===== src/rtl/seg7_scan.sv =====
// rtl/seg7_scan.sv - multiplexed 7-segment display scanner with frame-synchronous updates
//
// Parameters:
//   NDIGITS   number of multiplexed digits (1..8)
//   PRESCALE  clocks per digit slot (>=2)
// Ports:
//   clk        sole clock, rising edge
//   rst_n      asynchronous active-low reset
//   load_i     capture value_i/dp_i this cycle
//   value_i    hex nibbles, nibble k drives digit k (digit 0 least significant)
//   dp_i       decimal point request per digit, 1 = lit
//   lzb_i      leading-zero blanking request
//   seg_o      segments a..g on bits 0..6, active-low
//   dp_o       decimal point segment, active-low
//   an_o       digit enables, active-low, at most one low
//   pending_o  staged update waiting for the frame boundary
//   frame_o    one-clock pulse at the start of each frame
// Optional feature: leading-zero blanking is built only when SEG7_SCAN_LZB_EN is defined.

module seg7_scan #(
    parameter int NDIGITS  = 4,
    parameter int PRESCALE = 50000
) (
    input  logic                   clk,
    input  logic                   rst_n,
    input  logic                   load_i,
    input  logic [4*NDIGITS-1:0]   value_i,
    input  logic [NDIGITS-1:0]     dp_i,
    input  logic                   lzb_i,
    output logic [6:0]             seg_o,
    output logic                   dp_o,
    output logic [NDIGITS-1:0]     an_o,
    output logic                   pending_o,
    output logic                   frame_o
);

    localparam int PW = $clog2(PRESCALE);
    localparam int IW = (NDIGITS > 1) ? $clog2(NDIGITS) : 1;
    localparam logic [PW-1:0] CNT_LAST = PW'(PRESCALE - 1);
    localparam logic [IW-1:0] IDX_LAST = IW'(NDIGITS - 1);

    logic [PW-1:0]          cnt;
    logic [IW-1:0]          idx;
    logic [4*NDIGITS-1:0]   stage_val;
    logic [NDIGITS-1:0]     stage_dp;
    logic [4*NDIGITS-1:0]   disp_val;
    logic [NDIGITS-1:0]     disp_dp;

    logic                   tick;
    logic                   boundary;
    logic [3:0]             cur_nib;
    logic                   cur_dp;
    logic [NDIGITS-1:0]     blank_vec;
    logic                   blank_cur;

    function automatic logic [6:0] seg_decode(input logic [3:0] nib);
        logic [6:0] s;
        case (nib)
            4'h0: s = 7'h40;
            4'h1: s = 7'h79;
            4'h2: s = 7'h24;
            4'h3: s = 7'h30;
            4'h4: s = 7'h19;
            4'h5: s = 7'h12;
            4'h6: s = 7'h02;
            4'h7: s = 7'h78;
            4'h8: s = 7'h00;
            4'h9: s = 7'h10;
            4'hA: s = 7'h08;
            4'hB: s = 7'h03;
            4'hC: s = 7'h46;
            4'hD: s = 7'h21;
            4'hE: s = 7'h06;
            default: s = 7'h0E;
        endcase
        return s;
    endfunction

    assign tick     = (cnt == CNT_LAST);
    assign boundary = tick && (idx == IDX_LAST);
    assign cur_nib  = disp_val[4*int'(idx) +: 4];
    assign cur_dp   = disp_dp[idx];

    // A digit k>0 is a leading zero when it and every digit above it is zero
    // and carries no decimal point; scan from the top down accumulating that.
    always_comb begin
        logic upper_clear;
        blank_vec   = '0;
        upper_clear = 1'b1;
        for (int k = NDIGITS - 1; k >= 1; k--) begin
            upper_clear  = upper_clear && (disp_val[4*k +: 4] == 4'h0) && !disp_dp[k];
            blank_vec[k] = upper_clear;
        end
    end

`ifdef SEG7_SCAN_LZB_EN
    assign blank_cur = lzb_i && blank_vec[idx];
`else
    logic unused_lzb;
    assign unused_lzb = lzb_i ^ (|blank_vec);
    assign blank_cur  = 1'b0;
`endif

    // Scan timing: prescaler and digit index.
    always_ff @(posedge clk or negedge rst_n) begin
        if (!rst_n) begin
            cnt     <= '0;
            idx     <= '0;
            frame_o <= 1'b0;
        end else begin
            frame_o <= boundary;
            if (tick) begin
                cnt <= '0;
                idx <= (idx == IDX_LAST) ? '0 : idx + 1'b1;
            end else begin
                cnt <= cnt + 1'b1;
            end
        end
    end

    // Staging and display registers. Updates land only at the frame boundary
    // so a frame never shows a mix of old and new digits. A load that lands
    // on the boundary itself bypasses staging.
    always_ff @(posedge clk or negedge rst_n) begin
        if (!rst_n) begin
            stage_val <= '0;
            stage_dp  <= '0;
            disp_val  <= '0;
            disp_dp   <= '0;
            pending_o <= 1'b0;
        end else begin
            if (load_i) begin
                stage_val <= value_i;
                stage_dp  <= dp_i;
            end
            if (boundary) begin
                pending_o <= 1'b0;
                if (load_i) begin
                    disp_val <= value_i;
                    disp_dp  <= dp_i;
                end else if (pending_o) begin
                    disp_val <= stage_val;
                    disp_dp  <= stage_dp;
                end
            end else if (load_i) begin
                pending_o <= 1'b1;
            end
        end
    end

    // Registered pin drivers. The first prescaler count of each slot keeps
    // every anode off so the previous digit's segments cannot ghost.
    always_ff @(posedge clk or negedge rst_n) begin
        if (!rst_n) begin
            seg_o <= 7'h7F;
            dp_o  <= 1'b1;
            an_o  <= '1;
        end else begin
            an_o  <= (cnt == '0) ? '1 : ~(NDIGITS'(1) << idx);
            seg_o <= blank_cur ? 7'h7F : seg_decode(cur_nib);
            dp_o  <= blank_cur ? 1'b1 : ~cur_dp;
        end
    end

endmodule


===== config.mk =====
export PLATFORM = asap7
export DESIGN_NAME = seg7_scan
export DESIGN_NICKNAME = d
export VERILOG_FILES = /design/src/rtl/seg7_scan.sv
export SDC_FILE = /design/constraint.sdc
export NUM_CORES = 1
export LEC_CHECK = 0
export BUFFER_PORTS_ARGS = -buffer_cell BUFx2_ASAP7_75t_R
export CORE_ASPECT_RATIO = 0.7
export CORE_UTILIZATION = 37
export CORNER = BC
export CTS_BUF_LIST = BUFx8_ASAP7_75t_R
export CTS_CLUSTER_SIZE = 14
export DETAILED_ROUTE_END_ITERATION = 7
export PLACE_DENSITY = 0.64
export RECOVER_POWER = 50
export SLEW_MARGIN = 10
export SYNTH_ARGS = -nofsm -noshare
export SYNTH_HDL_FRONTEND = slang
export SYNTH_SLANG_ARGS = --single-unit

===== constraint.sdc =====
# times in ps, capacitances in fF
create_clock -name clk -period 400 [get_ports clk]
set_input_delay 40 -clock clk [delete_from_list [all_inputs] [get_ports clk]]
set_output_delay 40 -clock clk [all_outputs]
set_load 2 [all_outputs]

## Word-level counts from Yosys, hierarchy flattened

Memories as Yosys holds them, arrays and structs flattened. A register that Yosys moved wholly into a read port is not among the register bits.
Cells that the tools add are included.

- Memories kept: 1
- Register bits after elaboration: 65
- Logic and storage cells: 37
- ROM bits: 112

- Equality and inequality tests: 2
- Reduce and logical (&&, ||, !) cells: 6
- Magnitude comparators: 1
- Bitwise operators: 2
- Add/subtract/negate cells: 2
- Mux-type cells: 11
- Shift-type cells: 2

Memory list:

| memory | words | bits a word | read ports | clocked after memory_dff | write ports | line | RTL |
|---|---|---|---|---|---|---|---|
| (name not given) | 16 | 7 | 1 | 1 | 0 | 58 | `case (nib)` |

Operator list:

| operator | number |
|---|---|
| two-way mux 16 bit | 3 |
| adder 16 x 1 -> 16 bit, second input constant | 1 |
| == test 16 bit, second input constant | 1 |
| logical NOT 16 bit | 1 |
| variable part select 16 x 5 -> 4 bit | 1 |
| two-way mux 4 bit | 3 |
| inverter 4 bit | 1 |
| nonzero test 2 bit | 2 |
| << shifter 1 x 2 -> 4 bit, first input constant | 1 |
| < comparator 2 x 3 -> 1 bit, second input constant | 1 |
| two-way mux 1 bit | 3 |
| adder 2 x 1 -> 2 bit, second input constant | 1 |
| binary-select mux 1 bit (select 2 bit) | 1 |
| == test 2 bit, second input constant | 1 |
| two-way mux 2 bit | 1 |
| AND reduction 2 bit | 1 |
| logical AND 1 bit | 1 |
| logical NOT 1 bit | 1 |
| inverter 1 bit | 1 |

## Longest topological paths before layout

Gate-level depths: netlist of run 1.

- Word-level depth: 3
- Depth in mapped cells: 7

## Least setup slack after synthesis of run 1

Ideal clock, no wire load.

- Path type: register -> register
- Start point: register cnt[0]
- End point: register cnt[15]
- Stages on the path, launching flop included: 7
- Arrival time: 200.0 ps
- Library setup time: 14.6 ps
- Path buffers: 1
- Slack: 185.3 ps
- Cells stage by stage: DFFASRHQNx1 > OR4x1 > BUFx6f > OR2x4 > OR5x1 > XOR2x2 > AND2x2

- Cells in the longest elaborated chain, start to end: 2

RTL lines:

| item | line | RTL |
|---|---|---|
| start, declared | 42 | `logic [PW-1:0] cnt;` |
| start signal, assigned | 116 | `cnt <= cnt + 1'b1;` |
| adder 16 x 1 -> 16 bit / == test 16 bit (equally long branches) | 116, 79 |  |
| two-way mux 16 bit (*) | 112 | `if (tick) begin` |

Mark *: on every way between the ends. The rest lies on a longest branch, timed or not.
A chain may end at the register's enable or synchronous reset.

## Final worst setup path of run 1

- Start point: register cnt[0]
- End point: register disp_dp[0]

- Cells in the longest elaborated chain, start to end: 3

RTL lines:

| item | line | RTL |
|---|---|---|
| == test 16 bit | 79 | `assign tick = (cnt == CNT_LAST);` |
| logical AND 1 bit | 80 | `assign boundary = tick && (idx == IDX_LAST);` |
| AND reduction 2 bit (no line) | n/a |  |
| end signal, assigned | 140 | `disp_dp <= dp_i;` |
| end signal, assigned | 143 | `disp_dp <= stage_dp;` |
| end, declared | 47 | `logic [NDIGITS-1:0] disp_dp;` |

Every way passes these cells.

==> results of run 1 <==
## worst paths after layout
| kind | from | end | slack, ps |
|---|---|---|---|
| worst min register to register | cnt[0] | cnt[0] | 45 |
| worst max-delay path | cnt[0] | disp_dp[0] | 155 |
| min in group asynchronous | rst_n | stage_dp[0] | 31 |
| worst min-delay path | value_i[13] | stage_val[13] | 13 |
| max in group asynchronous | rst_n | disp_val[15] | 266 |
| worst max register to register | cnt[0] | disp_dp[0] | 155 |
## cell usage after synthesis, types with 2 or more instances
master	instances	area [um^2]
AND2x2	9	0.787
AND3x1	10	0.875
AND4x1	8	0.816
AND5x1	2	0.233
AO21x1	25	2.19
BUFx2	13	0.948
BUFx3	3	0.262
DFFASRHQNx1	72	27.3
INVx1	28	1.22
NAND2x1	29	2.54
NOR2x1	25	2.19
OA211x2	8	0.933
OA21x2	23	2.35
OAI21x1	5	0.583
OR2x2	8	0.700
OR3x1	5	0.437
OR3x4	2	0.262
OR4x1	4	0.408
OR4x2	3	0.350
OR5x1	3	0.350
XNOR2x2	4	0.642
XOR2x2	7	1.12
## sequential cells by signal, summed over array words and instances (netlist names)
| name | count |
|---|---|
| cnt | 16 |
| disp_val | 16 |
| frame_o | 1 |
| disp_dp | 4 |
| an_o | 4 |
| seg_o | 7 |
| stage_dp | 4 |
| stage_val | 16 |
| pending_o | 1 |
| dp_o | 1 |
| idx | 2 |
## per-layer routing
layer	global-route usage, %	wire length [um]	share of wire [%]
M3	9.29	345	44
M7	0	0	0
M6	0	0	0
M4	2.96	75	9.5
M2	13.8	345	44
M5	1.77	20	2.5
## cell families (layout without fill, tap and decap cells)
| family | after synthesis | count (layout) | synth area share, % |
|---|---|---|---|
| buffers and inverters | 46 | 84 | 5.39 |
| adders and majority gates | 1 | 1 | 0.268 |
| and+or+nand+nor | 111 | 111 | 21.1 |
| xor gates and xnor gates | 12 | 12 | 3.96 |
| DFF | 72 | 72 | 55.8 |
| AOI/OAI and AO/OA | 64 | 64 | 13.4 |
| other | 1 | 72 | 0.0894 |
## worst max-delay path, delay by kind of cell, from the launching register on
family	cells	cell delay, ps
buffers and inverters	1	34
AOI/OAI and AO/OA	1	18
and+or+nand+nor	3	105
DFF	1	56
## area by class of cell
type,instances,area [um^2],area share (%)
well taps,70,2.04,3.53
repair buffers,40,2.95,5.10
multi-input cells,188,18.9,32.8
clock inverters,5,0.394,0.681
flip-flops and latches,72,27.3,47.2
tie cells,72,3.15,5.45
inverters,29,1.28,2.22
clock buffers,10,1.75,3.03
## where the power goes
group | switching, uW | total [uW] | internal (uW) | leakage [uW]
combinational | 36.6 | 67.1 | 30.5 | 0.0172
clock | 103 | 222 | 119 | 0.00180
sequential | 7.87 | 228 | 220 | 0.00831
total | 147 | 517 | 370 | 0.0273
## per-stage QoR
step / hold WS, ps / total power (uW) / util [%] / setup slack, ps
after global routing: 10.7 / 534 / 44.6 / 147
after floorplan: 14.2 / 281 / - / 185
after detailed placement: 45.2 / 299 / 43.0 / 161
after CTS: 11.7 / 521 / 44.6 / 159
after global placement: 44.3 / 299 / 43.0 / 163
final: 12.6 / 517 / 44.6 / 155
==> key figures, run 1 <==
Floorplanning
  – Initial core utilization: 37.7%
  – Die Y: 11.6 um
  – DIE AREA: 183 um^2
  – Die width: 15.7 um
  – I/O pin count: 38
  – Cell Rows: 35
  – Core area: 130 um^2

Routing
  – Post-DRT Antenna Nets: 0
  – DRC viols: 0
  – Vias: 3026
  – Drt first-iter violations: 132
  – DR pass1 iterations: 3
  – WL final: 787 um
  – Drt via density: 6.23
  – Drt wl/cell: 1.62 um

Synthesis
  – Yosys cell types: 33
  – Mean Syn Cell Area: 0.159 um^2
  – Mapped cell area: 48.9 um^2
  – Cells after synthesis: 307
  – Yosys Warn Count: 1
  – Async SR Flop Fraction: 100%
  – Yosys reg bits: 72
  – Main synth FF type: DFFASRHQNx1
  – Sequential area share after synthesis: 55.8%

Run
  – Max_cap viols: 0

CTS
  – Clock Tree Root: BUFx8
  – Post-cts sizing count: 0
  – Post-CTS Setup Inserts: 0
  – Clock latency on the worst-skew pair: 41 ps
  – CTS clk-pin slew, worst paths: 12 ps
  – Clk sinks: 72
  – CTS Hold Bufs: 0
  – CTS Buf Count: 9
  – Clock Path Buffers: 2
  – CTS tree: done
  – CTS H-tree lvls: 3

Critical path
  – Worst setup path class: reg -> reg
  – CP max FO: 40
  – CP max stage cell: DFFASRHQNx1
  – Reg2Reg Depth: 5
  – Cells along the critical path: OR4x1, OR5x1, BUFx3, NAND2x1, OA21x2
  – Critical path's largest stage delay: 56 ps
  – Critical Path RT: 426 ps
  – Critical Path End Type: register
  – CP Launch Type: register
  – Worst EP arrival: 272 ps

Run status
  – Status: finished clean

Timing
  – Sum of negative setup slack: 0 ps
  – Slew HR: 35.3%
  – Setup violators final: 0
  – Crit path time final: 245 ps
  – Worst Clk Skew: 2.41 ps
  – Crit share post-route: 61.3%
  – Slew @ Worst Pin: 207 ps
  – Unrepaired setup endpoints after global routing: no
  – Final count of pins violating max slew: 0
  – Peak Freq: 4.08 GHz
  – Final hold violations: 0

Finish
  – Final Non-Filler Cells: 486
  – Design area: 57.8 um^2
  – Nets: 436
  – Syn-to-layout area delta: 18.2%
  – Most frequent cells in the layout: DFFASRHQNx1 (72), TIEHIx1 (72), BUFx2 (38)
  – Antenna cell count: 0
  – Fill count: 659
  – Fraction of layout cells with a size suffix above 1: 29.8%

Place
  – Placed cell count: 471
  – Area of placed instances: 55.7 um^2
  – GPL Wtd Cong: 0.528
  – Dpl hpwl: 550 um
  – Buffers on Ports: 36

Pwr
  – Peak supply drop: 0.00271 V
  – LEAKAGE: 0.0273 uW
  – Power Density: 8950 nW/um^2

Hold path
  – Hold WC Path Type: in -> reg
  – Hold Crit Depth: 2

Global route
  – Grt total ovfl: 0
  – Vias in the first global route: 2826
  – First-pass GRT wire length: 1.32 mm
  – GRT Total Usage: 5.58%
  – Largest net degree at the start of global routing: 55
(Power assumes the default switching activity.)
==> inputs of run 2 (changes only) <==
clock period = 230 ps   (was 400 ps; I/O delays follow)
==> run 2 against run 1 <==
- first-iteration DRC count shrank 41%
- critical path depth grew 1
- power grew 79%
- setup slack lost 140 ps
- global-route usage grew 0.25 points
- largest cell class unchanged
- final area grew 4.7%
==> key figures, run 2 (synthesized netlist as in run 1, its figures left out) <==
CTS
  – CTS Buf Count: 9 (unchanged)
  – Post-cts sizing count: 0 (unchanged)
  – Clk sinks: 72 (unchanged)
  – CTS tree: done
  – CTS H-tree lvls: 3 (unchanged)
  – Clock Path Buffers: 2 (unchanged)
  – CTS clk-pin slew, worst paths: 13 ps (about the same)
  – Clock Tree Root: BUFx8
  – Clock latency on the worst-skew pair: 41 ps (about the same)

Timing
  – Sum of negative setup slack: 0 ps (unchanged)
  – Unrepaired setup endpoints after global routing: no
  – Final hold violations: 0 (unchanged)
  – Slew @ Worst Pin: 127 ps (-79.6 ps)
  – Setup violators final: 0 (unchanged)
  – Final count of pins violating max slew: 0 (unchanged)
  – Peak Freq: 4.56 GHz (+12%)
  – Worst Clk Skew: 2.78 ps (+0.369 ps)
  – Crit path time final: 219 ps (-25.8 ps)
  – Crit share post-route: 95.4% (+34 points)
  – Slew HR: 60.2% (+25 points)

Routing
  – Vias: 3123 (+3.2%)
  – Drt via density: 6.01 (-3.5%)
  – Post-DRT Antenna Nets: 0 (unchanged)
  – DRC viols: 0 (unchanged)
  – Drt first-iter violations: 78 (-41%)
  – WL final: 818 um (+3.9%)
  – Drt wl/cell: 1.57 um (-2.9%)
  – DR pass1 iterations: 3 (unchanged)

Place
  – Dpl hpwl: 580 um (+5.3%)
  – GPL Wtd Cong: 0.524 (-0.72%)
  – Placed cell count: 483 (+2.5%)
  – Buffers on Ports: 36 (unchanged)

Critical path
  – CP Launch Type: register
  – Reg2reg end: disp_val[6]
  – Reg2Reg Depth: 6 (+1)
  – Critical Path RT: 257 ps (-170 ps)
  – Worst R2R Start: cnt[5]
  – Worst setup path class: reg -> reg
  – CP max FO: 35 (-13%)
  – Critical Path End Type: register
  – Crit. Startpoint: cnt[5]
  – Flop2flop setup slack: 11 ps (-144 ps)
  – Worst EP arrival: 246 ps (-26 ps)

Floorplanning
  – Die Y: 11.6 um (unchanged)
  – I/O pin count: 38 (unchanged)
  – Cell Rows: 35 (unchanged)
  – DIE AREA: 183 um^2 (unchanged)
  – Initial core utilization: 37.7% (unchanged)
  – Die width: 15.7 um (unchanged)
  – Core area: 130 um^2 (unchanged)

Run status
  – Status: finished clean

Finish
  – Fraction of layout cells with a size suffix above 1: 35.1% (+5.3 points)
  – Antenna cell count: 0 (unchanged)
  – Most frequent cells in the layout: DFFASRHQNx1 (72), TIEHIx1 (72), BUFx2 (62)
  – Largest regs: cnt (16), disp_val (16), stage_val (16)
  – Syn-to-layout area delta: 23.7%
  – Final Non-Filler Cells: 520 (+7.0%)
  – Nets: 469 (+7.6%)

Global route
  – First-pass GRT wire length: 1.39 mm (+5.4%)
  – GRT Total Usage: 5.82% (+0.25 points)
  – Largest net degree at the start of global routing: 40 (-27%)
  – Vias in the first global route: 2926 (+3.5%)
  – Grt total ovfl: 0 (unchanged)

Pwr
  – LEAKAGE: 0.0299 uW (+9.8%)
  – Power Density: 15300 nW/um^2 (+71%)
  – Peak supply drop: 0.00539 V (+99%)

Hold path
  – Hold WC Path Type: in -> reg
  – Hold Crit Depth: 3 (+1)
  – Hold endpoint: stage_dp[0]
  – Hold_sp: dp_i[0]

Run
  – Max_cap viols: 0 (unchanged)
-- run 2: changes by cell type in the layout (fill, tap and decap cells not counted), sizes merged --
cell,before,now
INV,34,35
BUF,50,83
-- run 2: worst max-delay path by stage --
stage | to | slack [ps] | depth (start not counted)
floorplan | cnt[15] | 15 | 6
global placement | cnt[15] | 18 | 5
detailed placement | cnt[15] | 19 | 5
CTS | disp_val[7] | 16 | 6
global route | disp_dp[2] | 9 | 6
finish | disp_val[6] | 11 | 6
-- run 2: per-layer routing --
layer	wire (um)	GRT usage [%]
M2	366	14.6
M3	364	10.1
M7	0	0
M5	17	1.47
M4	69	2.64
M6	0	0
-- run 2: layout make-up --
class,count,area (um^2)
Fill cell,678,69.1
Sequential cell,72,27.3
Multi-Input combinational cell,188,18.9
Timing Repair Buffer,73,5.54
Tie cell,72,3.15
Tap cell,70,2.04
Clock buffer,10,1.75
Inverter,29,1.28
Clock inverter,6,0.510
-- run 2: worst max-delay path: stages (launching register included) --
cell and delay (ps):
DFFASRHQNx1 53, AND5x1 35, NAND3x1 13, OR5x1 36, BUFx6f 24, NAND2x1 15, OA21x2 17
-- run 2: repair_timing --
action | in CTS | in global routing
hold buffers | 21 | 0
endpoints found under the hold margin | 28 | 0
setup buffers | 0 | 0
-- run 2: through the flow --
stage / utilization (%) / hold slack (ps) / setup WS [ps] / area, um^2 / power (uW)
CTS: 46.8 / 7.12 / 16.3 / 60.6 / 930
global placement: 43.9 / 39.5 / 17.9 / 56.8 / 521
global route: 46.7 / 5.67 / 9.41 / 60.5 / 952
detailed placement: 43.9 / 39.3 / 18.7 / 56.8 / 522
finish: 46.7 / 7.52 / 10.6 / 60.5 / 924
floorplan: - / -2.79 / 15.3 / 52.0 / 489
-- run 2: power breakdown --
part,internal (uW),total [uW],switching (uW)
combinational,59.5,125,65.7
clock,212,403,191
sequential,382,396,13.8
total,653,924,271
==> inputs of run 3 (changes only) <==
clock period = 250 ps   (was 230 ps; I/O delays follow)
==> run 3 against run 2 <==
- maximum frequency down 2.7%
- setup slack improved by 14 ps
- count of clock-buffer cells in the layout fell by 1
- non-clock buffer count is 10 lower
- sequential share of layout area increased by 0.72 points
- final area down 1.6%
- clock power is 13% lower
- global-route usage is 0.23 points lower
- cell count decreased by 1.9%
- critical endpoint is now cnt[15]
- largest cell class unchanged
- highest routed layer unchanged
==> key figures, run 3 (synthesized netlist as in run 1, its figures left out) <==
Routing
  – Vias: 3030 (-3.0%)
  – DR pass1 iterations: 3 (unchanged)
  – Drt first-iter violations: 75 (-3.8%)
  – DRC viols: 0 (unchanged)
  – WL final: 786 um (-3.9%)
  – Drt via density: 5.94 (-1.1%)
  – Post-DRT Antenna Nets: 0 (unchanged)
  – Drt wl/cell: 1.54 um (-2.0%)

Finish
  – Antenna cell count: 0 (unchanged)
  – Largest regs: cnt (16), disp_val (16), stage_val (16)
  – Most frequent cells in the layout: DFFASRHQNx1 (72), TIEHIx1 (72), BUFx2 (59)
  – Nets: 459 (-2.1%)
  – Fill count: 640 (-5.6%)
  – Fraction of layout cells with a size suffix above 1: 33.6% (-1.5 points)
  – Final Non-Filler Cells: 510 (-1.9%)
  – Syn-to-layout area delta: 21.8%

Critical path
  – Worst setup path class: reg -> reg
  – Critical Path RT: 278 ps (+21 ps)
  – Critical Path End Type: register
  – CP max FO: 8 (-77%)
  – CP Launch Type: register
  – Worst EP arrival: 253 ps (+7 ps)

Place
  – Dpl hpwl: 573 um (-1.1%)
  – Placed cell count: 475 (-1.7%)
  – GPL Wtd Cong: 0.525 (+0.31%)
  – Buffers on Ports: 36 (unchanged)

CTS
  – Clock latency on the worst-skew pair: 40 ps (about the same)
  – Post-cts sizing count: 0 (unchanged)
  – Post-CTS Setup Inserts: 0 (unchanged)
  – CTS Buf Count: 9 (unchanged)
  – CTS H-tree lvls: 3 (unchanged)
  – Clk sinks: 72 (unchanged)
  – CTS tree: done
  – CTS clk-pin slew, worst paths: 12 ps (about the same)
  – Clock Tree Root: BUFx8
  – CTS Hold Bufs: 19 (-9.5%)
  – Clock Path Buffers: 2 (unchanged)

Pwr
  – LEAKAGE: 0.0287 uW (-4.3%)
  – Power, Total: 828 uW (-10%)
  – Power Density: 13900 nW/um^2 (-8.9%)
  – Peak supply drop: 0.00448 V (-17%)

Timing
  – Worst Clk Skew: 2.31 ps (-0.467 ps)
  – Final hold violations: 0 (unchanged)
  – Crit path time final: 225 ps (+5.99 ps)
  – Unrepaired setup endpoints after global routing: no
  – Slew HR: 59.5% (-0.70 points)
  – Slew @ Worst Pin: 130 ps (+2.23 ps)
  – Crit share post-route: 90.2% (-5.2 points)
  – Peak Freq: 4.44 GHz (-2.7%)
  – Final count of pins violating max slew: 0 (unchanged)
  – Setup violators final: 0 (unchanged)
  – Sum of negative setup slack: 0 ps (unchanged)

Floorplanning
  – DIE AREA: 183 um^2 (unchanged)
  – Die width: 15.7 um (unchanged)
  – Initial core utilization: 37.7% (unchanged)
  – Die Y: 11.6 um (unchanged)
  – Core area: 130 um^2 (unchanged)
  – I/O pin count: 38 (unchanged)
  – Cell Rows: 35 (unchanged)

Global route
  – First-pass GRT wire length: 1.33 mm (-4.5%)
  – Vias in the first global route: 2839 (-3.0%)
  – GRT Total Usage: 5.60% (-0.23 points)
  – Largest net degree at the start of global routing: 40 (unchanged)
  – Grt total ovfl: 0 (unchanged)

Run
  – Max_cap viols: 0 (unchanged)

Run status
  – Status: finished clean

Hold path
  – Hold WC Path Type: in -> reg
-- run 3: final cells by class --
type,count,area [um^2],share of cell area [%]
multi-input cells,188,18.9,31.8
flip-flops and latches,72,27.3,45.8
repair buffers,63,4.71,7.91
clock inverters,7,0.569,0.955
inverters,29,1.28,2.15
well taps,70,2.04,3.43
tie cells,72,3.15,5.29
clock buffers,9,1.57,2.64
-- run 3: where the power goes --
group          internal [uW]  switching (uW)
combinational           54.0            59.9
sequential               352            12.6
clock                    178             172
total                    584             244
-- run 3: layer usage --
| layer | routed length, um | global-route usage [%] | vias up |
|---|---|---|---|
| M7 | 0 | 0 | - |
| M6 | 0 | 0 | 0 |
| M5 | 18 | 1.34 | 0 |
| M4 | 70 | 2.92 | 21 |
| M3 | 353 | 9.48 | 128 |
| M2 | 344 | 14.1 | 1682 |
| M1 | - | - | 1199 |
-- run 3: final timing paths --
path	from	endpoint	slack, ps	depth (start not counted)
setup / recovery	cnt[1]	cnt[15]	25	5
hold / removal	value_i[9]	stage_val[9]	1	2
setup reg to reg	cnt[1]	cnt[15]	25	5
hold reg to reg	stage_val[9]	stage_val[9]	45	2
max in group asynchronous	rst_n	disp_val[0]	160	2
min in group asynchronous	rst_n	idx[0]	4	1
-- run 3: per-stage QoR --
step	worst slack [ps]	util [%]	hold slack [ps]	instance area, um^2
after floorplan	35.3	-	-0.792	52.0
after global placement	26.8	43.3	41.4	56.1
after detailed placement	25.9	43.3	41.4	56.1
after CTS	24.9	46.0	0.322	59.7
after global routing	17.2	46.0	0.220	59.6
final	24.6	46.0	1.22	59.6
-- run 3: critical path, cell delays in order, from the launching register on --
cell and delay [ps]:
DFFASRHQNx1 54, OR4x1 48, OR2x4 33, OR5x1 38
XOR2x2 26, AND2x2 14
